==> src/rtl/config_chain_loader.sv <==
// rtl/config_chain_loader.sv - master for the configuration shift-register chain
//
// Loads config words from a valid/ready write stream into the chain, one shift
// per accepted word, and reads the chain back by rotating it a full N_REG shifts
// while streaming every word out, so the chain contents are preserved.
//
// Ports:
//   clk, rst                 clock, asynchronous active-high reset
//   start, mode, abort       command strobe (mode 0=LOAD, 1=READBACK), cancel
//   in_valid/in_ready/in_data     write stream
//   out_valid/out_ready/out_data  readback stream
//   cfg_data_in, cfg_shift_en     drive the chain (only driver of shift_en)
//   cfg_data_out                  last chain word (position N_REG-1)
//   busy, done, word_cnt          status
module config_chain_loader #(
    parameter int CONFIG_L = 32,
    parameter int N_REG    = 405,
    parameter int CNT_L    = $clog2(N_REG + 1)
) (
    input  logic                clk,
    input  logic                rst,
    input  logic                start,
    input  logic                mode,
    input  logic                abort,
    input  logic                in_valid,
    output logic                in_ready,
    input  logic [CONFIG_L-1:0] in_data,
    output logic                out_valid,
    input  logic                out_ready,
    output logic [CONFIG_L-1:0] out_data,
    output logic [CONFIG_L-1:0] cfg_data_in,
    output logic                cfg_shift_en,
    input  logic [CONFIG_L-1:0] cfg_data_out,
    output logic                busy,
    output logic                done,
    output logic [CNT_L-1:0]    word_cnt
);

    typedef enum logic [2:0] {
        S_IDLE,
        S_LOAD,
        S_READ,
        S_RSHIFT,
        S_FLUSH,
        S_DONE
    } state_t;

    localparam logic [CNT_L-1:0] N_REG_C  = CNT_L'(N_REG);
    localparam logic [CNT_L-1:0] LAST_C   = CNT_L'(N_REG - 1);
    localparam logic [CNT_L-1:0] ONE_C    = CNT_L'(1);

    state_t                state, state_nxt;
    logic [CNT_L-1:0]      cnt_q, cnt_nxt;
    // A LOAD handshake registers the word and a shift request for the next
    // cycle; the final word's shift therefore lands in FLUSH.
    logic                  shift_q, shift_nxt;
    logic [CONFIG_L-1:0]   data_q, data_nxt;
    logic                  in_hs, out_hs;

    always_ff @(posedge clk or posedge rst) begin
        if (rst) begin
            state   <= S_IDLE;
            cnt_q   <= '0;
            shift_q <= 1'b0;
            data_q  <= '0;
        end else begin
            state   <= state_nxt;
            cnt_q   <= cnt_nxt;
            shift_q <= shift_nxt;
            data_q  <= data_nxt;
        end
    end

    always_comb begin
        state_nxt = state;
        cnt_nxt   = cnt_q;
        shift_nxt = 1'b0;
        data_nxt  = data_q;
        in_ready  = (state == S_LOAD) && (cnt_q < N_REG_C);
        out_valid = (state == S_READ);
        // abort wins over a same-cycle handshake, which is then not counted
        in_hs     = in_ready && in_valid && !abort;
        out_hs    = out_valid && out_ready && !abort;

        case (state)
            S_IDLE: begin
                if (start) begin
                    state_nxt = mode ? S_READ : S_LOAD;
                    cnt_nxt   = '0;
                end
            end
            S_LOAD: begin
                if (abort) begin
                    state_nxt = S_IDLE;
                end else if (in_hs) begin
                    shift_nxt = 1'b1;
                    data_nxt  = in_data;
                    cnt_nxt   = cnt_q + ONE_C;
                    if (cnt_q == LAST_C) begin
                        state_nxt = S_FLUSH;
                    end
                end
            end
            S_FLUSH: begin
                state_nxt = abort ? S_IDLE : S_DONE;
            end
            S_READ: begin
                if (abort) begin
                    state_nxt = S_IDLE;
                end else if (out_hs) begin
                    cnt_nxt   = cnt_q + ONE_C;
                    state_nxt = S_RSHIFT;
                end
            end
            S_RSHIFT: begin
                if (abort) begin
                    state_nxt = S_IDLE;
                end else begin
                    state_nxt = (cnt_q < N_REG_C) ? S_READ : S_DONE;
                end
            end
            S_DONE: begin
                state_nxt = S_IDLE;
            end
            default: begin
                state_nxt = S_IDLE;
            end
        endcase
    end

    // RSHIFT feeds the chain's output back into its input so a full readback
    // pass leaves the chain as it was.
    assign cfg_shift_en = shift_q || (state == S_RSHIFT);
    assign cfg_data_in  = (state == S_RSHIFT) ? cfg_data_out : data_q;
    assign out_data     = (state == S_READ) ? cfg_data_out : '0;
    assign busy         = (state == S_LOAD) || (state == S_READ) ||
                          (state == S_RSHIFT) || (state == S_FLUSH);
    assign done         = (state == S_DONE);
    assign word_cnt     = cnt_q;

endmodule

==> config.mk <==
export PLATFORM = ihp-sg13g2
export DESIGN_NAME = config_chain_loader
export DESIGN_NICKNAME = d
export VERILOG_FILES = /design/src/rtl/config_chain_loader.sv
export SDC_FILE = /design/constraint.sdc
export NUM_CORES = 1
export LEC_CHECK = 0
export BUFFER_PORTS_ARGS = -buffer_cell sg13g2_buf_2
export CORE_UTILIZATION = 50
export DETAILED_ROUTE_END_ITERATION = 6
export PLACE_DENSITY = 0.88
export SETUP_SLACK_MARGIN = 0.3
export SYNTH_ARGS = -nofsm -noshare
export SYNTH_HDL_FRONTEND = slang
export SYNTH_SLANG_ARGS = --single-unit
==> constraint.sdc <==
create_clock -name clk -period 2.4 [get_ports clk]
set_input_delay 0.12 -clock clk [delete_from_list [all_inputs] [get_ports clk]]
set_output_delay 0.12 -clock clk [all_outputs]
set_load 0.02 [all_outputs]
==> flow_metrics.py, run 1 <==
metrics = {
    "status": {
        "status": "complete, no violations",
    },
    "clocking": {
        "root_buffer": "buf_4",
        "clock_sinks": 45,
        "clockBufferDepth": 2,
        "cts_setup_buffers": 0,
        "clk_pin_slew_ns": 0.04,
        "tritoncts": "built",
        "insertion_delay_ns": 0.23,
        "hold_buffers": 0,
        "numCtsBuffers": 9,
        "h-tree-depth": 3,
        "post_cts_resized": 0,
    },
    "critical_path": {
        "regToRegSetupSlack_ns": 0.67,
        "required_ns": 2.28,
        "r2r.worst_path.cells": 7,
        "worst_setup_path_end_kind": "output port",
        "crit_arrival_ns": 1.71,
        "reg2reg_from": "state[0]",
        "slowest_stage": "nor2_1",
        "cp_max_fo": 8,
        "critPathBufInv": 4,
        "crit_chain": "buf_1, nand2_1, nor2_1, buf_2, buf_1, and2_1, buf_2",
        "rr_endpoint": "data_q[12]",
        "critPathMaxStageDelay_ns": 0.37,
        "critical_path_class": "flip-flop to output port",
        "worst_path_dominant_cell_family": "buffers and inverters",
        "start_kind": "flip-flop",
    },
    "yosys": {
        "netlist_area_um2": 5020,
        "synth-seq-area-share": 0.439,
        "synthDominantCellAreaShare": 0.439,
        "yosys_warnings": 1,
        "synth.area.top_cells": "dfrbpq_1 (44%), mux2_1 (22%), and2_1 (6.3%)",
        "avgSynthCellArea_um2": 18.3,
        "synth-seq-cells": 45,
        "syn_nets": 346,
        "synth.distinct_cells": 31,
        "synth_ff_type": "dfrbpq_1",
        "yosysTopAreaCell": "dfrbpq_1",
        "netlist_instances": 275,
    },
    "route": {
        "drt-total-wl_mm": 12.5,
        "ant_nets": 0,
        "vias": 2554,
        "drc": 0,
        "drtIter0Drc": 239,
        "viasPerCell": 5.73,
        "wire_per_inst_um": 28.0,
        "drtPass1Iterations": 4,
    },
    "pwr": {
        "power.clock.fraction": 0.089,
        "p_int_w": 0.00231,
        "switching_share": 0.321,
        "p_leak_nw": 253,
        "share_comb_of_total_power": 0.456,
        "switching_power_w": 0.00109,
        "power.density_nw_per_um2": 529,
        "peakVddDrop_mv": 3.87,
        "seq_power_share": 0.455,
    },
    "layout": {
        "layout-drive-gt1-share": 0.368,
        "final_cell_mix": "buf_2 (149), mux2_1 (62), dfrbpq_1 (45)",
        "final_nets": 516,
        "area_growth_pct": 28.1,
        "diodes": 0,
        "fin_area_um2": 6430,
        "layout_commonest_cell": "buf_2",
        "final_cells": 446,
    },
    "die": {
        "die_y_um": 135,
        "start_util": 0.512,
        "fp-row-count": 26,
        "nWellTaps": 0,
        "core-area_um2": 9810,
        "dieArea_um2": 18300,
        "die_x_um": 135,
        "io_pins": 149,
    },
    "global_route": {
        "grt_pass1_vias": 2680,
        "grt_start_max_net_pins": 9,
        "grt_overflow_total": 0,
        "antenna_found_initial": 0,
        "grt_pass1_wl_mm": 18.0,
        "grt_usage": 0.0906,
    },
    "timing": {
        "tightest_slew_ns": 0.454,
        "grt_setup_unrepaired": "no",
        "post-route-period-util": 0.763,
        "hold_ws_ns": 0.0495,
        "skew_ns": 0.00575,
        "drv_fanout": 0,
        "finalSetupViolCount": 0,
        "slew_violations": 0,
        "min_period_ns": 1.83,
        "slew_headroom": 0.819,
        "max_freq_mhz": 546,
        "finalHoldViolCount": 0,
        "setup_ws_ns": 0.570,
        "setup_tns_ns": 0,
    },
    "placement": {
        "placement.cell_area_um2": 6290,
        "pre_cts_slack_ns": 0.699,
        "dp_cells": 434,
        "gp_congestion": 0.534,
        "place_hpwl_mm": 10.3,
        "place.port_buffers": 148,
    },
    "worst_hold_path": {
        "holdPathStages": 2,
        "worstHoldStart": "abort",
        "hold_class": "primary input to flip-flop",
        "min_to": "state[2]",
    },
    "flow_run": {
        "cap_violations": 0,
    },
}
[power by group through the flow]
stage | registers, W | clock network (W) | logic [W]
after global routing | 0.00157 | 0.000337 | 0.00167
final | 0.00155 | 0.000304 | 0.00155
after global placement | 0.00155 | 0 | 0.00150
after CTS | 0.00155 | 0.000310 | 0.00156
after floorplan | 0.00153 | 0 | 0.00105
after detailed placement | 0.00156 | 0 | 0.00154
[flip-flops by register name, summed over array words and instances (netlist names)]
signal and count:
data_q 32, word_cnt 9, state 3, shift_q 1
[per-layer routing]
metal,vias to the layer above,routed length (um),GRT usage
Metal1,1326,-,-
Metal2,1156,6250,0.221
Metal3,72,5750,0.144
Metal4,0,477,0.00672
Metal5,-,0,0
[stage by stage]
| step | util | power, W |
|---|---|---|
| 6_report | 0.656 | 0.00341 |
| 4_1_cts | 0.656 | 0.00341 |
| 3_5_place_dp | 0.641 | 0.00310 |
| 2_1_floorplan | - | 0.00257 |
| 5_1_grt | 0.656 | 0.00358 |
| 3_3_place_gp | 0.641 | 0.00305 |
[logic make-up after synthesis]
logic type / share of synthesized area
buf+inv: 0.0669
flops: 0.439
compound gates: 0.0654
xor+xnor: 0.00578
mux: 0.236
simple gates: 0.187
[final cells by class]
type / count / area (um2)
fill: 505 / 3380
multi-input combinational: 204 / 2480
sequential: 45 / 2200
timing repair buffer: 178 / 1560
clock buffer: 9 / 131
inverter: 7 / 38.1
clock inverter: 3 / 16.3
[how the worst max path moves through the flow]
stage | depth (start not counted) | startpoint | endpoint | slack (ns)
floorplan | 8 | word_cnt[0] | data_q[0] | 1.06
global placement | 7 | word_cnt[1] | data_q[14] | 0.80
detailed placement | 7 | state[0] | data_q[12] | 0.70
CTS | 7 | state[1] | out_data[22] | 0.56
global route | 7 | state[1] | out_data[22] | 0.42
finish | 7 | state[1] | out_data[22] | 0.57
[cells in the mapped netlist (6+ instances only)]
| cell | n |
|---|---|
| inv_1 | 7 |
| nand2_1 | 6 |
| nand2b_1 | 10 |
| o21ai_1 | 23 |
| nor3_1 | 8 |
| buf_1 | 10 |
| dfrbpq_1 | 45 |
| or2_1 | 7 |
| mux2_1 | 62 |
| nand3_1 | 8 |
| and2_1 | 35 |
| nor2_1 | 13 |
(Power assumes the default switching activity.)
==> run 2, diff against run 1 <==
--- a/config.mk
+++ b/config.mk
@@ -6,9 +6,9 @@
 export NUM_CORES = 1
 export LEC_CHECK = 0
 export BUFFER_PORTS_ARGS = -buffer_cell sg13g2_buf_2
-export CORE_UTILIZATION = 50
+export CORE_UTILIZATION = 44
 export DETAILED_ROUTE_END_ITERATION = 6
-export PLACE_DENSITY = 0.88
+export PLACE_DENSITY = 0.83
 export SETUP_SLACK_MARGIN = 0.3
 export SYNTH_ARGS = -nofsm -noshare
 export SYNTH_HDL_FRONTEND = slang
==> constraint.sdc (replaced) <==
create_clock -name clk -period 1.6 [get_ports clk]
set_input_delay 0.08 -clock clk [delete_from_list [all_inputs] [get_ports clk]]
set_output_delay 0.08 -clock clk [all_outputs]
set_load 0.02 [all_outputs]
==> run 2 against run 1 <==
Non-clock buffer count up 25; cell area up 6.9%; first-iteration DRC count fell by 21%; die area is 10% higher.
==> flow_metrics.py, run 2 (synthesis gave the netlist of run 1 again) <==
metrics = {
    "timing": {
        "slew_headroom": 0.909,
        "skew_ns": 0.00949,
        "min_period_ns": 1.33,
        "setup_tns_ns": 0,
        "finalSetupViolCount": 0,
        "post-route-period-util": 0.834,
        "tightest_slew_ns": 0.228,
        "finalHoldViolCount": 0,
        "hold_ws_ns": 0.0390,
        "grt_setup_unrepaired": "yes",
        "slew_violations": 0,
        "drv_fanout": 0,
        "max_freq_mhz": 750,
    },
    "global_route": {
        "grt_pass1_vias": 2654,
        "grt_pass1_wl_mm": 18.4,
        "grt_usage": 0.0826,
        "grt_start_max_net_pins": 9,
        "antenna_found_initial": 0,
        "grt_overflow_total": 0,
    },
    "layout": {
        "layout_commonest_cell": "buf_2",
        "largest_reg_flops": 32,
        "fin_area_um2": 6880,
        "final_nets": 541,
        "layout-drive-gt1-share": 0.436,
        "area_growth_pct": 37.0,
        "diodes": 0,
        "top_register": "data_q",
        "final_cell_mix": "buf_2 (163), mux2_1 (62), dfrbpq_1 (37)",
    },
    "critical_path": {
        "crit_arrival_ns": 1.45,
        "crit_chain": "and2_1, a221oi_1, or2_2, and3_2, buf_8, mux2_2",
        "cp_max_fo": 8,
        "reg2reg_from": "word_cnt[2]",
        "critPathMaxStageDelay_ns": 0.23,
        "regToRegSetupSlack_ns": 0.27,
        "cp-startpoint": "word_cnt[2]",
        "worst_setup_path_end_kind": "flip-flop",
        "start_kind": "flip-flop",
        "required_ns": 1.71,
        "slowest_stage": "dfrbpq_1",
        "critical_path_class": "flip-flop to flip-flop",
    },
    "pwr": {
        "peakVddDrop_mv": 10.9,
        "power.density_nw_per_um2": 780,
        "p_total_w": 0.00537,
        "p_leak_nw": 300,
    },
    "placement": {
        "place_hpwl_mm": 10.5,
        "placement.cell_area_um2": 6380,
        "place.port_buffers": 148,
        "gp_congestion": 0.524,
    },
    "die": {
        "start_util": 0.462,
        "fp-row-count": 27,
        "dieArea_um2": 20100,
        "die_y_um": 142,
        "die_x_um": 142,
        "core-area_um2": 10900,
        "io_pins": 149,
        "nWellTaps": 0,
    },
    "route": {
        "drt-total-wl_mm": 13.1,
        "ant_nets": 0,
        "drc": 0,
        "drtIter0Drc": 188,
        "wire_per_inst_um": 27.7,
        "viasPerCell": 5.62,
        "vias": 2670,
        "drtPass1Iterations": 4,
    },
    "clocking": {
        "numCtsBuffers": 9,
        "root_buffer": "buf_4",
        "tritoncts": "built",
        "h-tree-depth": 3,
        "insertion_delay_ns": 0.23,
        "clk_pin_slew_ns": 0.05,
        "clock_sinks": 45,
        "clockBufferDepth": 2,
    },
    "status": {
        "status": "complete, no violations",
    },
    "worst_hold_path": {
        "worstHoldStart": "in_data[12]",
        "hold_class": "primary input to flip-flop",
    },
    "flow_run": {
        "cap_violations": 0,
    },
}
-- run 2: final timing paths --
| kind | to | cells past startpoint |
|---|---|---|
| worst max-delay path | data_q[4] | 6 |
| worst min-delay path | data_q[12] | 2 |
| worst max register to register | data_q[4] | 6 |
| worst min register to register | data_q[10] | 1 |
| max in group asynchronous | data_q[14] | 4 |
| min in group asynchronous | data_q[13] | 2 |
-- run 2: final cells by class --
cell class	instances	area [um2]
clock buffers	13	160
clock inverters	3	16.3
fillers	566	4000
inverters	7	43.5
multi-input cells	204	2520
flip-flops and latches	45	2220
repair buffers	203	1920
-- run 2: critical path, delay by kind of cell, from the launching register on --
family	cells	cell delay, ns
and+or+nand+nor	3	0.51
AOI/OAI and AO/OA	1	0.17
muxes	1	0.18
buffers and inverters	1	0.13
DFF	1	0.23
-- run 2: layer usage --
metal / wire, um / global-route usage / up-vias
Metal1: - / - / 1379
Metal4: 435 / 0.00415 / 2
Metal5: 3 / 0 / -
Metal2: 6770 / 0.202 / 1219
Metal3: 5930 / 0.132 / 70
-- run 2: power by group --
part           total [W]  switching (W)  internal (W)
logic            0.00253        0.00125       0.00127
clock network   0.000502       0.000261      0.000241
registers        0.00234       0.000191       0.00215
total            0.00537        0.00171       0.00366
-- run 2: through the flow --
stage | instances | utilization | setup WS, ns
global route | 475 | 0.632 | 0.192
global placement | 440 | 0.587 | 0.191
finish | 475 | 0.632 | 0.266
floorplan | 275 | - | 0.302
CTS | 465 | 0.613 | 0.289
detailed placement | 440 | 0.587 | 0.137
-- run 2: what timing repair did --
item                       CTS  global route
pin swaps                    4             9
resized for setup           12            26
setup endpoints to repair   93            93
hold buffers                 1             0
setup buffers                8            10
hold endpoints to repair     1             0
==> run 3, diff against run 2 <==
--- a/config.mk
+++ b/config.mk
@@ -6,9 +6,9 @@
 export NUM_CORES = 1
 export LEC_CHECK = 0
 export BUFFER_PORTS_ARGS = -buffer_cell sg13g2_buf_2
-export CORE_UTILIZATION = 44
+export CORE_UTILIZATION = 49
 export DETAILED_ROUTE_END_ITERATION = 6
-export PLACE_DENSITY = 0.83
+export PLACE_DENSITY = 0.87
 export SETUP_SLACK_MARGIN = 0.3
 export SYNTH_ARGS = -nofsm -noshare
 export SYNTH_HDL_FRONTEND = slang
==> constraint.sdc (replaced) <==
create_clock -name clk -period 1.3 [get_ports clk]
set_input_delay 0.065 -clock clk [delete_from_list [all_inputs] [get_ports clk]]
set_output_delay 0.065 -clock clk [all_outputs]
set_load 0.02 [all_outputs]
==> run 3 against run 2 <==
Critical path depth increased by 1; highest routed layer unchanged; combinational power increased by 110%; setup slack got worse by 0.31 ns; the run now ends with setup timing unresolved; die area decreased by 7.7%; largest cell class is now non-clock buffers.
==> flow_metrics.py, run 3 (synthesis gave the netlist of run 1 again) <==
metrics = {
    "global_route": {
        "grt_usage": 0.120,
        "antenna_found_initial": 0,
        "grt_start_max_net_pins": 9,
        "grt_pass1_wl_mm": 23.7,
        "grt_overflow_total": 0,
        "grt_pass1_vias": 2905,
    },
    "die": {
        "start_util": 0.507,
        "die_y_um": 136,
        "nWellTaps": 0,
        "core-area_um2": 9910,
        "dieArea_um2": 18600,
        "fp-row-count": 26,
        "die_x_um": 136,
        "io_pins": 149,
    },
    "timing": {
        "tightest_slew_ns": 0.281,
        "max_freq_mhz": 742,
        "skew_ns": 0.0118,
        "finalSetupViolCount": 16,
        "grt_setup_unrepaired": "yes",
        "post-route-period-util": 1.04,
        "setup_ws_ns": -0.0468,
        "slew_headroom": 0.888,
        "slew_violations": 0,
        "finalHoldViolCount": 0,
        "min_period_ns": 1.35,
        "drv_fanout": 0,
    },
    "route": {
        "viasPerCell": 7.09,
        "drc": 0,
        "ant_nets": 0,
        "wire_per_inst_um": 43.3,
        "drtIter0Drc": 540,
        "vias": 3566,
        "drtPass1Iterations": 5,
        "drt-total-wl_mm": 21.8,
    },
    "critical_path": {
        "crit_chain": "or2_1, a221oi_1, or2_2, and3_2, buf_8, buf_1, mux2_1",
        "regToRegSetupSlack_ns": -0.05,
        "worst_setup_path_end_kind": "flip-flop",
        "required_ns": 1.42,
        "rr_endpoint": "data_q[14]",
        "reg2reg_from": "word_cnt[1]",
        "r2r.worst_path.cells": 7,
        "crit_arrival_ns": 1.47,
        "slowest_stage": "dfrbpq_2",
        "critPathMaxStageDelay_ns": 0.21,
        "start_kind": "flip-flop",
        "cp-startpoint": "word_cnt[1]",
        "cp_max_fo": 7,
        "crit_path_end": "data_q[14]",
        "critical_path_class": "flip-flop to flip-flop",
    },
    "pwr": {
        "power.density_nw_per_um2": 1030,
        "p_leak_nw": 209,
        "switching_share": 0.331,
        "switching_power_w": 0.00294,
        "power.clock.fraction": 0.078,
        "peakVddDrop_mv": 10.2,
        "share_comb_of_total_power": 0.586,
        "seq_power_share": 0.336,
        "p_int_w": 0.00594,
    },
    "layout": {
        "final_cells": 503,
        "area_growth_pct": 72.2,
        "final_nets": 569,
        "layout-drive-gt1-share": 0.475,
        "layout_commonest_cell": "buf_2",
        "final_cell_mix": "buf_2 (94), buf_8 (81), mux2_1 (62)",
        "top_register": "data_q",
        "fin_area_um2": 8650,
        "diodes": 0,
        "largest_reg_flops": 32,
    },
    "placement": {
        "pre_cts_slack_ns": -0.0132,
        "placement.cell_area_um2": 6490,
        "place.port_buffers": 148,
        "dp_cells": 447,
        "gp_congestion": 0.511,
        "place_hpwl_mm": 10.9,
    },
    "worst_hold_path": {
        "hold_class": "primary input to flip-flop",
        "holdPathStages": 2,
    },
    "clocking": {
        "clockBufferDepth": 2,
        "clk_pin_slew_ns": 0.06,
        "insertion_delay_ns": 0.25,
        "root_buffer": "buf_4",
        "numCtsBuffers": 9,
        "tritoncts": "built",
        "h-tree-depth": 3,
        "clock_sinks": 45,
    },
    "status": {
        "status": "finished, violations left",
        "failed_checks": "setup timing",
    },
    "flow_run": {
        "cap_violations": 0,
    },
}
## run 3: changes by cell type in the layout (fill, tap and decap cells not counted), moves of 3 or more
cell	before	now
buf_8	6	81
nor2_2	1	4
buf_1	31	44
buf_2	163	94
buf_16	0	11
and2_2	0	7
nor2_1	12	9
and2_1	35	28
## run 3: timing repair
action / 4_1_cts / 5_1_grt
endpoints found under the hold margin: 1 / 0
cloned: 0 / 0
hold buffers: 1 / 0
setup buffers: 21 / 18
pin swaps: 39 / 16
resized for setup: 90 / 74
endpoints found under the setup margin: 112 / 114
## run 3: area by class of cell
type | instances | area (um2)
Timing Repair Buffer | 231 | 3630
Multi-Input combinational cell | 204 | 2580
Sequential cell | 45 | 2220
Fill cell | 242 | 1260
Clock buffer | 13 | 160
Inverter | 7 | 45.4
Clock inverter | 3 | 16.3
## run 3: metal layers
layer   part of all wire  track usage  routed length [um]
Metal5            0.0013            0                  29
Metal4              0.15      0.00280                3210
Metal3              0.37        0.158                8040
Metal2              0.48        0.341               10500
## run 3: critical path, delay by kind of cell, from the launching register on
| family | cells | cell delay, ns |
|---|---|---|
| AO/OA/AOI/OAI | 1 | 0.20 |
| AND/OR/NAND/NOR | 3 | 0.43 |
| buffers and inverters | 2 | 0.21 |
| multiplexers | 1 | 0.18 |
| flip-flops | 1 | 0.21 |
## run 3: worst min path at each step
stage	to	start	slack, ns
3_3_place_gp	state[2]	abort	0.22
6_report	data_q[21]	in_data[21]	0.01
2_1_floorplan	state[2]	abort	0.12
3_5_place_dp	state[2]	abort	0.22
5_1_grt	data_q[21]	in_data[21]	-0.003
4_1_cts	data_q[25]	in_data[25]	0.02
## run 3: through the flow
step                      total power (W)  setup TNS (ns)  hold slack, ns   util
after floorplan                   0.00483               0           0.124      -
after global placement            0.00573               0           0.223  0.655
after detailed placement          0.00584         -0.0135           0.223  0.655
after CTS                         0.00745               0          0.0175  0.795
after global routing              0.00915           -1.25        -0.00266  0.873
final                             0.00887          -0.215         0.00952  0.873
## run 3: power by group through the flow
stage               Combinational [W]  Sequential (W)  Clock [W]
global placement              0.00286         0.00287          0
detailed placement            0.00295         0.00290          0
floorplan                     0.00200         0.00283          0
finish                        0.00520         0.00298   0.000696
CTS                           0.00396         0.00287   0.000621
global route                  0.00541         0.00300   0.000740
